<file path="config.mk">
export PLATFORM = ihp-sg13g2
export DESIGN_NAME = btn_irq_ctrl
export DESIGN_NICKNAME = d
export VERILOG_FILES = /design/src/rtl/btn_irq_ctrl_pkg.sv /design/src/rtl/btn_irq_ctrl_debounce_filter.sv /design/src/rtl/btn_irq_ctrl.sv
export SDC_FILE = /design/constraint.sdc
export NUM_CORES = 1
export LEC_CHECK = 0
export BUFFER_PORTS_ARGS = -buffer_cell sg13g2_buf_2
export CORE_ASPECT_RATIO = 1.25
export CORE_MARGIN = 30
export CORE_UTILIZATION = 40
export CTS_CLUSTER_SIZE = 4
export DETAILED_ROUTE_END_ITERATION = 16
export GPL_TIMING_DRIVEN = 0
export PLACE_DENSITY = 0.69
export SYNTH_ARGS = -nofsm -noshare
export SYNTH_HDL_FRONTEND = slang
export SYNTH_SLANG_ARGS = --single-unit
</file>
<file path="constraint.sdc">
create_clock -name clk -period 1.85 [get_ports clk]
set_input_delay 0.0925 -clock clk [delete_from_list [all_inputs] [get_ports clk]]
set_output_delay 0.0925 -clock clk [all_outputs]
set_load 0.02 [all_outputs]
</file>
<file path="src/rtl/btn_irq_ctrl_pkg.sv">
// Shared definitions for the button interrupt controller: default port
// addresses, default debounce settings and the IRQ state encoding.
package btn_irq_ctrl_pkg;

    localparam logic [7:0] PORT_STATUS_DEFAULT     = 8'h02;
    localparam logic [7:0] PORT_MASK_DEFAULT       = 8'h03;
    localparam int         DEBOUNCE_CYCLES_DEFAULT = 320000;
    localparam int         CNT_W_DEFAULT           = 19;

    // Interrupt handshake states, encoded as seen on dbg_state.
    typedef enum logic [1:0] {
        IRQ_IDLE    = 2'd0,
        IRQ_REQ     = 2'd1,
        IRQ_SERVICE = 2'd2
    } irq_state_t;

endpackage

</file>
<file path="src/rtl/btn_irq_ctrl_debounce_filter.sv">
// One-bit button conditioner: 2-FF synchroniser followed by a stability
// counter. "stable" only follows the synced input after it has disagreed
// with stable for DEBOUNCE_CYCLES consecutive cycles. "rise" is high in the
// cycle whose clock edge will take stable from 0 to 1, so a downstream
// register can capture the event on the same edge that stable rises.
module debounce_filter
    import btn_irq_ctrl_pkg::*;
#(
    parameter int DEBOUNCE_CYCLES = DEBOUNCE_CYCLES_DEFAULT,
    parameter int CNT_W           = CNT_W_DEFAULT
) (
    input  logic clk,
    input  logic rst_n,
    input  logic btn_raw,
    output logic stable,
    output logic rise
);

    localparam logic [CNT_W-1:0] CNT_LAST = CNT_W'(DEBOUNCE_CYCLES - 1);

    logic             sync_q1;
    logic             sync_q2;
    logic [CNT_W-1:0] cnt;
    logic             accept;

    assign accept = (sync_q2 != stable) && (cnt == CNT_LAST);
    assign rise   = accept & sync_q2;

    // Two-flop synchroniser for the asynchronous pin.
    always_ff @(posedge clk) begin
        if (!rst_n) begin
            sync_q1 <= 1'b0;
            sync_q2 <= 1'b0;
        end else begin
            sync_q1 <= btn_raw;
            sync_q2 <= sync_q1;
        end
    end

    // Count consecutive disagreeing cycles; accept the new level on the last one.
    always_ff @(posedge clk) begin
        if (!rst_n) begin
            cnt    <= '0;
            stable <= 1'b0;
        end else if (sync_q2 != stable) begin
            if (accept) begin
                stable <= sync_q2;
                cnt    <= '0;
            end else begin
                cnt <= cnt + CNT_W'(1);
            end
        end else begin
            cnt <= '0;
        end
    end

endmodule

</file>
<file path="src/rtl/btn_irq_ctrl.sv">
// Button interrupt controller for the PacoBlaze3 core: debounces the raw
// button pins, latches rising-edge events as pending bits, raises an
// interrupt for unmasked pending events and exposes status/mask registers
// on the core's I/O port bus.
//
// Handshake: interrupt is a level request held until the core pulses
// interrupt_ack (only honoured while requesting). After the ack no new
// request is raised until software has cleared every unmasked pending bit.
module btn_irq_ctrl
    import btn_irq_ctrl_pkg::*;
#(
    parameter int         N_BTN           = 2,
    parameter int         DEBOUNCE_CYCLES = DEBOUNCE_CYCLES_DEFAULT,
    parameter int         CNT_W           = CNT_W_DEFAULT,
    parameter logic [7:0] PORT_STATUS     = PORT_STATUS_DEFAULT,
    parameter logic [7:0] PORT_MASK       = PORT_MASK_DEFAULT
) (
    input  logic             clk,
    input  logic             rst_n,
    input  logic [N_BTN-1:0] btn_raw,
    input  logic [7:0]       port_id,
    input  logic             read_strobe,
    input  logic             write_strobe,
    input  logic [7:0]       out_port,
    output logic [7:0]       in_data,
    output logic             in_sel,
    output logic             interrupt,
    input  logic             interrupt_ack,
    output logic [N_BTN-1:0] btn_level,
    output logic [1:0]       dbg_state
);

    logic [N_BTN-1:0] stable;
    logic [N_BTN-1:0] rise;
    logic [N_BTN-1:0] pending;
    logic [N_BTN-1:0] mask;
    logic             status_wr;
    logic             mask_wr;
    logic             irq_active;
    irq_state_t       state;
    irq_state_t       state_next;
    logic             unused_inputs;

    for (genvar i = 0; i < N_BTN; i++) begin : g_btn
        debounce_filter #(
            .DEBOUNCE_CYCLES(DEBOUNCE_CYCLES),
            .CNT_W          (CNT_W)
        ) u_debounce (
            .clk    (clk),
            .rst_n  (rst_n),
            .btn_raw(btn_raw[i]),
            .stable (stable[i]),
            .rise   (rise[i])
        );
    end

    assign btn_level  = stable;
    assign status_wr  = write_strobe && (port_id == PORT_STATUS);
    assign mask_wr    = write_strobe && (port_id == PORT_MASK);
    assign irq_active = |(pending & mask);
    assign in_sel     = (port_id == PORT_STATUS) || (port_id == PORT_MASK);
    assign dbg_state  = state;

    // Reads are side-effect free; upper write-data bits have no register.
    assign unused_inputs = ^{read_strobe, out_port[7:N_BTN]};

    // Event latch and mask register; a new event wins over a same-cycle clear.
    always_ff @(posedge clk) begin
        if (!rst_n) begin
            pending <= '0;
            mask    <= '1;
        end else begin
            if (status_wr) begin
                pending <= (pending & ~out_port[N_BTN-1:0]) | rise;
            end else begin
                pending <= pending | rise;
            end
            if (mask_wr) begin
                mask <= out_port[N_BTN-1:0];
            end
        end
    end

    // IRQ state register; interrupt is registered from the next state.
    always_ff @(posedge clk) begin
        if (!rst_n) begin
            state     <= IRQ_IDLE;
            interrupt <= 1'b0;
        end else begin
            state     <= state_next;
            interrupt <= (state_next == IRQ_REQ);
        end
    end

    // IRQ next-state logic.
    always_comb begin
        state_next = state;
        case (state)
            IRQ_IDLE: begin
                if (irq_active) state_next = IRQ_REQ;
            end
            IRQ_REQ: begin
                if (!irq_active)        state_next = IRQ_IDLE;
                else if (interrupt_ack) state_next = IRQ_SERVICE;
            end
            IRQ_SERVICE: begin
                if (!irq_active) state_next = IRQ_IDLE;
            end
            default: state_next = IRQ_IDLE;
        endcase
    end

    // Read mux: status = {pending, level}, mask = {0, mask}, nibble aligned.
    always_comb begin
        logic [3:0] pend4;
        logic [3:0] lvl4;
        logic [3:0] mask4;
        pend4               = '0;
        lvl4                = '0;
        mask4               = '0;
        pend4[N_BTN-1:0]    = pending;
        lvl4[N_BTN-1:0]     = stable;
        mask4[N_BTN-1:0]    = mask;
        in_data             = 8'h00;
        if (port_id == PORT_STATUS) begin
            in_data = {pend4, lvl4};
        end else if (port_id == PORT_MASK) begin
            in_data = {4'h0, mask4};
        end
    end

endmodule

</file>
# Word level (Yosys, flattened, before mapping)
# Index checks and enable logic that the tools add are counted.
# totals
regBits,51
input_bits,23
wordCells,52
out_inout_bits,14
# classes
mux,8
reduce_logical,11
bitwise,10
addsub,2
n_eq_ne,9
# op_table
cell,n
"19-bit by 1-bit adder with 19-bit output, second input constant",2
"19-bit equality test, second input constant",2
"8-bit by 2-bit equality test with 1-bit output, second input constant",2
2-bit 2-to-1 mux,6
6-bit 2-to-1 mux,1
2-bit case mux with 3 select lines,1
3-bit OR reduction,2
2-bit bitwise AND,2
"2-bit by 1-bit equality test with 1-bit output, second input constant",2
1-bit logical AND,4
2-bit bitwise OR,2
2-bit AND reduction,2
1-bit NOT,3
1-bit bitwise AND,2
"2-bit equality test, second input constant",1
2-bit logical NOT,1
1-bit inequality test,2
2-bit NOT,1
2-bit OR reduction,1
1-bit logical OR,1

# Longest topological paths before layout
# Gate-level depths: netlist of the first run.
# logic_depth
ltp_word,5
mapped_depth,7
mapped_depth_nobuf,6

# Modules after synthesis
# Synthesis of the first run repeated with hierarchy kept, for this count alone.
# hier_totals
hier_cells,273
area_unflattened_um2,4824.5
# by_module_without_submodules
mod,area_each_um2,cells_each,instances
debounce_filter,2057.5,112,2
btn_irq_ctrl,709.4,49,1

# Worst setup path after synthesis of the first run
# No wires, ideal clock.
# synth_path
kind,register to register
start,reg g_btn[0].u_debounce.cnt[0]
end,reg g_btn[0].u_debounce.cnt[13]
slack_ns,0.571
t_arrival_ns,1.158
synth_period_minus_slack_ns,1.279
setup_ns,0.121
path_buffers,1
stages_incl_launch_ff,7
path_cell_list,dfrbpq_1 > and4_1 > and3_2 > nand4_1 > o21ai_1 > buf_4 > nor2_1
# synth_via
elab_chain_len,3
elab_cells_between_ends,4
cone_classes,add/sub: 1; eq/ne: 1; reduce/logical: 2
# synth_lines
item,line,source
from (decl),btn_irq_ctrl_debounce_filter.sv:23,logic [CNT_W-1:0] cnt;
from (signal assigned),btn_irq_ctrl_debounce_filter.sv:50,cnt <= cnt + CNT_W'(1);
branches (longest 3 deep; another with 19-bit by 1-bit adder with 19-bit output),--,
# Parallel ways; which one is timed is not known.
# A chain may end at the register's enable or synchronous reset.

# Worst setup path after layout of the first run
# layout_path
start,reg g_btn[0].u_debounce.cnt[0]
end,reg g_btn[0].u_debounce.cnt[16]
# The elaborated chain is that of the path after synthesis.

==> results of run 1 <==
cell type report:
cell class | instances | share of cell area
Sequential cell | 50 | 0.4702
Buffer | 11 | 0.01707
Tie cell | 54 | 0.07524
Clock buffer | 9 | 0.02508
Timing Repair Buffer | 31 | 0.05503
Multi-Input combinational cell | 178 | 0.3406
Clock inverter | 6 | 0.006270
Inverter | 10 | 0.01045
critical path, delay by kind of cell (launching register included):
kind,cells,cell delay [ns]
buf+inv,2,0.32
compound gates,1,0.23
simple gates,4,0.77
flops,1,0.25
layer usage:
metal   routed length, µm  vias up
Metal3               2524       20
Metal5                  0        -
Metal1                  -     1005
Metal4                 41        0
Metal2               4095      717
kinds of logic (layout without fill, tap and decap cells):
group	after synthesis	after routing	synth area share
DFF	50	50	0.5590
AOI/OAI and AO/OA	19	19	0.03974
buffers and inverters	21	67	0.03271
and+or+nand+nor	124	124	0.2493
xor gates and xnor gates	35	35	0.1159
other	2	54	0.003313
final timing paths:
kind / startpoint / end / slack (ns)
worst max-delay path: g_btn[0].u_debounce.cnt[0] / g_btn[0].u_debounce.cnt[16] / 0.16
worst min-delay path: rst_n / mask[0] / 0.05
worst max register to register: g_btn[0].u_debounce.cnt[0] / g_btn[0].u_debounce.cnt[16] / 0.16
worst min register to register: g_btn[1].u_debounce.sync_q1 / g_btn[1].u_debounce.sync_q2 / 0.26
power groups by stage:
stage | logic [µW] | clock network (µW) | registers (µW)
6_report | 46.8 | 423 | 1460
5_1_grt | 53.3 | 483 | 1450
4_1_cts | 42.3 | 447 | 1460
3_5_place_dp | 41.9 | 0 | 1480
3_3_place_gp | 40.2 | 0 | 1480
2_1_floorplan | 26.2 | 0 | 1480
metrics by stage:
step | hold WS (ns) | total power (µW)
2_1_floorplan | 0.1838 | 1503
3_3_place_gp | 0.2491 | 1518
3_5_place_dp | 0.2536 | 1520
4_1_cts | 0.002815 | 1945
5_1_grt | 0.03192 | 1990
6_report | 0.04514 | 1927
placed cells by master (no fill, tap or decap), drive strengths merged, types with 2 or more instances in the layout:
cell / count
and2: 8
nor4: 6
nor3: 4
dfrbpq: 50
nand3b: 2
nand2b: 5
o21ai: 8
inv: 16
or3: 2
nand2: 19
tielo: 4
tiehi: 50
and4: 3
xnor2: 12
a21oi: 10
nand3: 13
dlygate4sd3: 2
nand4: 11
buf: 49
and3: 2
nor2: 43
xor2: 23
nor2b: 5
flip-flops by register name (all words and copies together) (netlist names):
signal	count
dbg_state	1
pending	2
g_btn.u_debounce.sync_q1	2
g_btn.u_debounce.cnt	38
g_btn.u_debounce.stable	2
mask	2
interrupt	1
g_btn.u_debounce.sync_q2	2
==> summary.md, run 1 <==
| Metric | Value |
|---|---|
| Status | complete, no violations |
| FILL cells | 620 |
| Via Count | 1742 |
| Max-slew violations | 0 |
| Arrival @ worst endpoint | 1.79 ns |
| RSZ-0062 raised after global routing | no |
| DRC viols | 0 |
| Synth area leader | dfrbpq_1 |
| Worst hold stages | 2 |
| CTS H-tree depth | 3 |
| Area of the core | 10560 µm² |
| Routed length per instance | 19.09 µm |
| Leak Pwr | 0.3505 µW |
| Pwr/cell area | 370.0 nW/µm² |
| Post-CTS setup buffers | 0 |
| R2R cell count | 7 |
| Starting Density | 0.4149 |
| Worst min path class | input port to flip-flop |
| Worst slew pin tran | 0.5903 ns |
| Final period util | 0.9119 |
| Area of placed instances | 5013 µm² |
| Metal3 track demand over resource | 0.04865 |
| Pre-CTS setup slack | 0.1803 ns |
| Final setup violation count | 0 |
| Die Wd | 153.6 µm |
| Clk sinks | 50 |
| Final Hold Vio Count | 0 |
| Clock Path Buffers | 2 |
| Vias/cell | 4.991 |
| Worst VDD drop | 12430 µV |
| Slew margin rel. | 0.7646 |
| Worst skew pair latency | 0.23 ns |
| Routed wire length | 6661 µm |
| Grt Metal4 use | 0 |
| Vias in the first global route | 1766 |
| Yosys reg bits | 50 |
| Yosys top cell area share | 0.5590 |
| Die height | 177.0 µm |
| IO Pins | 37 |
| Post-DRT Antenna Nets | 0 |
| Reg power frac | 0.756 |
| CTS Hold Buffers Added | 0 |
| Cell row count | 30 |
| Switching pwr | 265.4 µW |
| TNS Setup | 0 ns |
| Critical Path RT | 1.96 ns |
| Int Pwr | 1661 µW |
| Worst path cell trace | and4_1 > and3_2 > nand4_1 > o21ai_1 > buf_4 > buf_1 > nor2_1 |
| Area occupied by multi-input gates | 1774 µm² |
| Hpwl dp | 5142 µm |
| Share of post-route cells with drive strength above 1 | 0.1060 |
| Final Non-Filler Cells | 349 |
| Setup crit start kind | flip-flop |
| Commonest cells in the netlist | dfrbpq_1, nor2_1, xor2_1 |
| GRT Residual Overflow | 0 |
| GR peak layer | Metal2 |
| GP Congestion | 0.5127 |
| Minimum clock period | 1.687 ns |
| Critical Path Max Stage Delay | 0.29 ns |
| Clock Pin Slew Worst Setup and Hold Paths | 0.05 ns |
| Die area | 27190 µm² |
| Fin Clk Skew | 0.005548 ns |
| Critical path capture point type | flip-flop |
| Core Util, Final | 0.4933 |
| Largest net degree at the start of global routing | 9 |
| Max cap viols | 0 |
| Combinational power share | 0.024 |
| Mean Syn Cell Area | 17.46 µm² |
| Synth Cell Area | 4382 µm² |
| Cts bufs inserted | 9 |
| Post-synth cell types | 28 |
| Switch share | 0.1377 |
| Power share of the clock group | 0.220 |
| Iteration-0 DRC Markers | 62 |
| Grt Metal2 use | 0.09601 |
| Area Overhead vs Synth | 18.88% |
| Most common cell in the netlist | dfrbpq_1 |
| Storage cell area | 2449 µm² |
| Synth top area cells | dfrbpq_1, xor2_1, nor2_1 |
| Pins over their fanout limit | 0 |
| YS warnings | 1 |
| Gr usage total | 0.03472 |
| Global-route wire length before repair | 10680 µm |
| Placed cell count | 332 |
| Main synth FF type | dfrbpq_1 |
| Cells after Synth | 251 |
| Sequential element share of the synthesized area | 0.5590 |
| Post-route setup slack | 0.1630 ns |
| Crit-path max FO | 8 |
| Drt pass-1 iters | 4 |
| CP max stage cell | nand4_1 |
| Nets | 368 |
| Tap Cells | 0 |
| Post-route cell area | 5209 µm² |
| CTS Root Buffer Type | buf_4 |
| TritonCTS clock tree | done |
| # diodes | 0 |
| Initial antenna violation count | 0 |
| I/O Buffers | 24 |
| Post_cts resized | 0 |
| F_max | 0.5928 GHz |
| Setup CP Type | flip-flop to flip-flop |
Note: power is estimated with default switching activity, not from simulation.
==> run 2: changes to the inputs <==
- GPL_TIMING_DRIVEN: 0 -> unset
==> run 2 against run 1 <==
Core utilization down 0.48 points. Design area down 0.98%. Total power is 0.10% lower. Routed wire length is 0.93% higher. Clock skew down 0.0015 ns. Maximum frequency increased by 19%. Via count down 0.57%. Clock power is essentially flat. Non-clock buffer count is 7 lower. Sequential power about the same. Sequential share of layout area rose by 0.46 points.
==> summary.md, run 2 (synthesis gave the netlist of run 1 again) <==
| Metric | Value |
|---|---|
| Most frequent cells in the layout | dfrbpq_1, tiehi, nor2_1 (unchanged) |
| Clock Path Buffers | 2 (unchanged) |
| Critical Path RT | 1.96 ns (about the same) |
| Iteration-0 DRC Markers | 39 (was 62) |
| Status | complete, no violations (unchanged) |
| DRC viols | 0 (unchanged) |
| TritonCTS clock tree | done (unchanged) |
| Setup crit start kind | flip-flop (unchanged) |
| Critical path capture point type | flip-flop (unchanged) |
| Gr usage total | 0.03545 (was 0.03472) |
| Pins over their fanout limit | 0 (unchanged) |
| Tap Cells | 0 (unchanged) |
| Worst min path class | input port to flip-flop (unchanged) |
| Cell row count | 30 (unchanged) |
| Routed length per instance | 19.66 µm (was 19.09 µm) |
| Max-slew violations | 0 (unchanged) |
| Area of the core | 10560 µm² (unchanged) |
| Placed cell count | 325 (was 332) |
| Arrival @ worst endpoint | 1.53 ns (was 1.79 ns) |
| RSZ-0062 raised after global routing | no (unchanged) |
| Clk sinks | 50 (unchanged) |
| Via Count | 1732 (was 1742) |
| Register bank with the most flops | g_btn.u_debounce.cnt (unchanged) |
| Cts bufs inserted | 9 (unchanged) |
| F_max | 0.7064 GHz (was 0.5928 GHz) |
| Initial antenna violation count | 0 (unchanged) |
| Slew margin rel. | 0.8540 (was 0.7646) |
| Crit-path max FO | 8 (unchanged) |
| CTS H-tree depth | 3 (unchanged) |
| Share of post-route cells with drive strength above 1 | 0.1082 (was 0.1060) |
| Minimum clock period | 1.416 ns (was 1.687 ns) |
| Fin Clk Skew | 0.004041 ns (was 0.005548 ns) |
| Final setup violation count | 0 (unchanged) |
| Max cap viols | 0 (unchanged) |
| Vias in the first global route | 1753 (was 1766) |
| Nets | 361 (was 368) |
| TNS Setup | 0 ns (unchanged) |
| Post-DRT Antenna Nets | 0 (unchanged) |
| CTS Root Buffer Type | buf_4 (unchanged) |
| I/O Buffers | 25 (was 24) |
| # diodes | 0 (unchanged) |
| Drt pass-1 iters | 4 (unchanged) |
| Worst skew pair latency | 0.24 ns (was 0.23 ns) |
| Worst slew pin tran | 0.3660 ns (was 0.5903 ns) |
| GRT Residual Overflow | 0 (unchanged) |
| Worst VDD drop | 2329 µV (was 12430 µV) |
| Hpwl dp | 5233 µm (was 5142 µm) |
| Vias/cell | 5.064 (was 4.991) |
| Setup CP Type | flip-flop to flip-flop (unchanged) |
| Die area | 27190 µm² (unchanged) |
| Final Non-Filler Cells | 342 (was 349) |
| Max FFs per register | 38 (unchanged) |
| Post_cts resized | 0 (unchanged) |
| GP Congestion | 0.5131 (was 0.5127) |
| Final Hold Vio Count | 0 (unchanged) |
| Die Wd | 153.6 µm (unchanged) |
| Pwr/cell area | 373.2 nW/µm² (was 370.0 nW/µm²) |
| IO Pins | 37 (unchanged) |
| Leak Pwr | 0.3509 µW (was 0.3505 µW) |
| Largest net degree at the start of global routing | 9 (unchanged) |
| Routed wire length | 6723 µm (was 6661 µm) |
| Area Overhead vs Synth | 17.72% (was 18.88%) |
| Global-route wire length before repair | 10680 µm (unchanged) |
| Clock Pin Slew Worst Setup and Hold Paths | 0.05 ns (about the same) |
| Die height | 177.0 µm (unchanged) |
| Starting Density | 0.4149 (unchanged) |
| Final period util | 0.7653 (was 0.9119) |
[run 2: cell types whose count changed in the layout (fill, tap and decap cells not counted)]
cell	before	now
buf_1	14	7
[run 2: final timing paths]
kind                                     from                          end  slack [ns]  cells after the start
setup / recovery   g_btn[1].u_debounce.cnt[0]  g_btn[1].u_debounce.cnt[15]        0.43                      6
hold / removal                  interrupt_ack                    interrupt        0.07                      3
hold reg to reg   g_btn[0].u_debounce.sync_q1  g_btn[0].u_debounce.sync_q2        0.26                      1
setup reg to reg   g_btn[1].u_debounce.cnt[0]  g_btn[1].u_debounce.cnt[15]        0.43                      6
[run 2: timing repair]
item / 4_1_cts / 5_1_grt
endpoints found under the hold margin: 1 / 1
hold buffers: 1 / 1
setup buffers: 0 / 0
[run 2: critical path, stage by stage (launching register included)]
cell and delay [ns]:
dfrbpq_1 0.23, nand4_1 0.16, buf_1 0.13, nor4_2 0.35
nand4_1 0.22, xor2_1 0.13, nor2_1 0.06
[run 2: final cells by class]
cell class,instances,area [µm²]
multi-input cells,178,1774
clock inverters,6,32.66
repair buffers,35,324.8
fillers,635,5401
flip-flops and latches,50,2449
clock buffers,9,130.6
inverters,10,54.43
tie cells,54,391.9
[run 2: power by group]
| group | internal, µW | switching [µW] |
|---|---|---|
| clock network | 189 | 234 |
| logic | 15.7 | 28.8 |
| registers | 1460 | 2.03 |
| total | 1660 | 265 |
[run 2: metal layers]
layer	GRT usage	wire length (µm)
Metal5	0	0
Metal2	0.1010	4207
Metal4	0	59
Metal3	0.04737	2456
[run 2: metrics by stage]
step	area (µm²)	util	worst slack, ns	hold slack [ns]	total power (µW)
after floorplan	4759	-	0.5707	0.1838	1503
after global placement	4962	0.4699	0.4352	0.2485	1517
after detailed placement	4962	0.4699	0.4259	0.2503	1518
after CTS	5142	0.4869	0.4145	0.002681	1941
after global routing	5158	0.4885	0.3004	0.04797	1985
final	5158	0.4885	0.4343	0.06563	1925
==> run 3: changes to the inputs <==
- clock period: 1.85 -> 1.4 ns (I/O delays scaled with it)
==> run 3 against run 2 <==
Setup slack worse by 0.34 ns. Maximum frequency grew 8.6%. Combinational power up 40%. Clock power up 33%. Non-clock buffer count is 11 higher. Routed wire length down 0.10%. Critical path type unchanged. Largest power group unchanged. Highest routed layer unchanged.
==> summary.md, run 3 (synthesis gave the netlist of run 1 again) <==
| Metric | Value |
|---|---|
| Largest net degree at the start of global routing | 9 (unchanged) |
| I/O Buffers | 25 (unchanged) |
| Vias/cell | 5.006 (was 5.064) |
| TNS Setup | 0 ns (unchanged) |
| FILL cells | 626 (was 635) |
| Grt Metal2 use | 0.09953 (was 0.1010) |
| # diodes | 0 (unchanged) |
| Die height | 177.0 µm (unchanged) |
| Leak Pwr | 0.3440 µW (was 0.3509 µW) |
| Worst min path class | input port to flip-flop (unchanged) |
| Vias in the first global route | 1821 (was 1753) |
| Max FFs per register | 38 (unchanged) |
| CTS H-tree depth | 3 (unchanged) |
| DRC viols | 0 (unchanged) |
| GR peak layer | Metal2 (unchanged) |
| Clk sinks | 50 (unchanged) |
| Iteration-0 DRC Markers | 54 (was 39) |
| Area of the core | 10560 µm² (unchanged) |
| Clock Pin Slew Worst Setup and Hold Paths | 0.05 ns (about the same) |
| Gr usage total | 0.03534 (was 0.03545) |
| Final setup violation count | 0 (unchanged) |
| TritonCTS clock tree | done (unchanged) |
| Critical path origin | g_btn[0].u_debounce.cnt[0] (was g_btn[1].u_debounce.cnt[0]) |
| Global-route wire length before repair | 10930 µm (was 10680 µm) |
| Critical Path Max Stage Delay | 0.22 ns (was 0.35 ns) |
| Worst skew pair latency | 0.23 ns (was 0.24 ns) |
| Fin Clk Skew | 0.006038 ns (was 0.004041 ns) |
| Die Wd | 153.6 µm (unchanged) |
| Metal3 track demand over resource | 0.04814 (was 0.04737) |
| Worst slew pin tran | 0.2218 ns (was 0.3660 ns) |
| IO Pins | 37 (unchanged) |
| Clock Path Buffers | 2 (unchanged) |
| Nets | 372 (was 361) |
| Routed length per instance | 19.03 µm (was 19.66 µm) |
| Grt Metal4 use | 0 (unchanged) |
| Hold path startpoint | rst_n (was interrupt_ack) |
| Status | complete, no violations (unchanged) |
| CTS Root Buffer Type | buf_4 (unchanged) |
| Final Hold Vio Count | 0 (unchanged) |
| Cts bufs inserted | 9 (unchanged) |
| Worst path cell trace | and4_1 > and3_2 > nand4_1 > buf_1 > or3_1 > a21oi_1 (was nand4_1 > buf_1 > nor4_2 > nand4_1 > xor2_1 > nor2_1) |
| Setup crit start kind | flip-flop (unchanged) |
| Max cap viols | 0 (unchanged) |
| Setup CP Type | flip-flop to flip-flop (unchanged) |
| Most frequent cells in the layout | dfrbpq_1, tiehi, nor2_1 (unchanged) |
| Pins over their fanout limit | 0 (unchanged) |
| Final Non-Filler Cells | 353 (was 342) |
| Tap Cells | 0 (unchanged) |
| Initial antenna violation count | 0 (unchanged) |
| GP Congestion | 0.5130 (was 0.5131) |
| Routed wire length | 6716 µm (was 6723 µm) |
| Area Overhead vs Synth | 20.25% (was 17.72%) |
| GRT Residual Overflow | 0 (unchanged) |
| Hpwl dp | 5216 µm (was 5233 µm) |
| Drt pass-1 iters | 4 (unchanged) |
| Max-slew violations | 0 (unchanged) |
| Placed cell count | 333 (was 325) |
| Final period util | 0.9311 (was 0.7653) |
| Worst VDD drop | 4686 µV (was 2329 µV) |
| CP max stage cell | dfrbpq_1 (was nor4_2) |
| Share of post-route cells with drive strength above 1 | 0.1161 (was 0.1082) |
| Die area | 27190 µm² (unchanged) |
| F_max | 0.7671 GHz (was 0.7064 GHz) |
| Post-DRT Antenna Nets | 0 (unchanged) |
| Arrival @ worst endpoint | 1.41 ns (was 1.53 ns) |
| Starting Density | 0.4149 (unchanged) |
| Critical Path RT | 1.50 ns (was 1.96 ns) |
| Slew margin rel. | 0.9115 (was 0.8540) |
| Register bank with the most flops | g_btn.u_debounce.cnt (unchanged) |
| Via Count | 1767 (was 1732) |
| Critical path capture point type | flip-flop (unchanged) |
| Crit-path max FO | 5 (was 8) |
| Cell row count | 30 (unchanged) |
| Worst R2R Start | g_btn[0].u_debounce.cnt[0] (was g_btn[1].u_debounce.cnt[0]) |
| Minimum clock period | 1.304 ns (was 1.416 ns) |
| RSZ-0062 raised after global routing | no (unchanged) |
| Pwr/cell area | 484.3 nW/µm² (was 373.2 nW/µm²) |
## run 3: cell types whose count changed in the layout (fill, tap and decap cells not counted), sizes merged
cell / before / now
buf: 42 / 53
## run 3: power by group
part | switching [µW] | total, µW | internal (µW)
Combinational | 38.9 | 62.6 | 23.6
Clock | 314 | 564 | 250
Sequential | 2.41 | 1930 | 1920
Total | 355 | 2550 | 2200
## run 3: worst paths after layout
| kind | endpoint | slack (ns) | cells past startpoint |
|---|---|---|---|
| min | mask[1] | 0.03 | 2 |
| min reg2reg | g_btn[1].u_debounce.sync_q2 | 0.27 | 1 |
| max reg2reg | g_btn[0].u_debounce.stable | 0.1 | 6 |
| max | g_btn[0].u_debounce.stable | 0.1 | 6 |
## run 3: stage by stage
step	setup slack [ns]	area [µm²]	util	hold WS, ns	power, µW
after floorplan	0.1207	4759	-	0.1613	1987
after global placement	0.1084	5046	0.4778	0.2260	2008
after detailed placement	0.07997	5046	0.4778	0.2325	2009
after CTS	0.06045	5242	0.4964	0.009188	2579
after global routing	0.01177	5269	0.4990	0.01476	2631
final	0.09641	5269	0.4990	0.02535	2552
## run 3: final cells by class
cell class,instances,area (µm²),share of cell area
tie cells,54,391.9,0.07438
inverters,10,54.43,0.01033
flip-flops and latches,50,2449,0.4649
clock buffers,9,130.6,0.02479
clock inverters,6,32.66,0.006198
multi-input cells,178,1774,0.3368
repair buffers,46,435.5,0.08264
## run 3: worst max-delay path, delay by kind of cell (launching register included)
kind                   cells  cell delay, ns
flip-flops                 1            0.22
AO/OA/AOI/OAI              1            0.07
buffers and inverters      1            0.15
AND/OR/NAND/NOR            4            0.73
## run 3: timing repair
item                                   in CTS  in global routing
setup endpoints to repair                   0                  6
hold buffers                                2                  0
endpoints found under the hold margin       2                  0
setup buffers                               0                  3
resized for setup                           0                  2
## run 3: metal layers
metal   wire [µm]  share of wire
Metal5          0              0
Metal3       2534           0.38
Metal4         59         0.0088
Metal2       4122           0.61
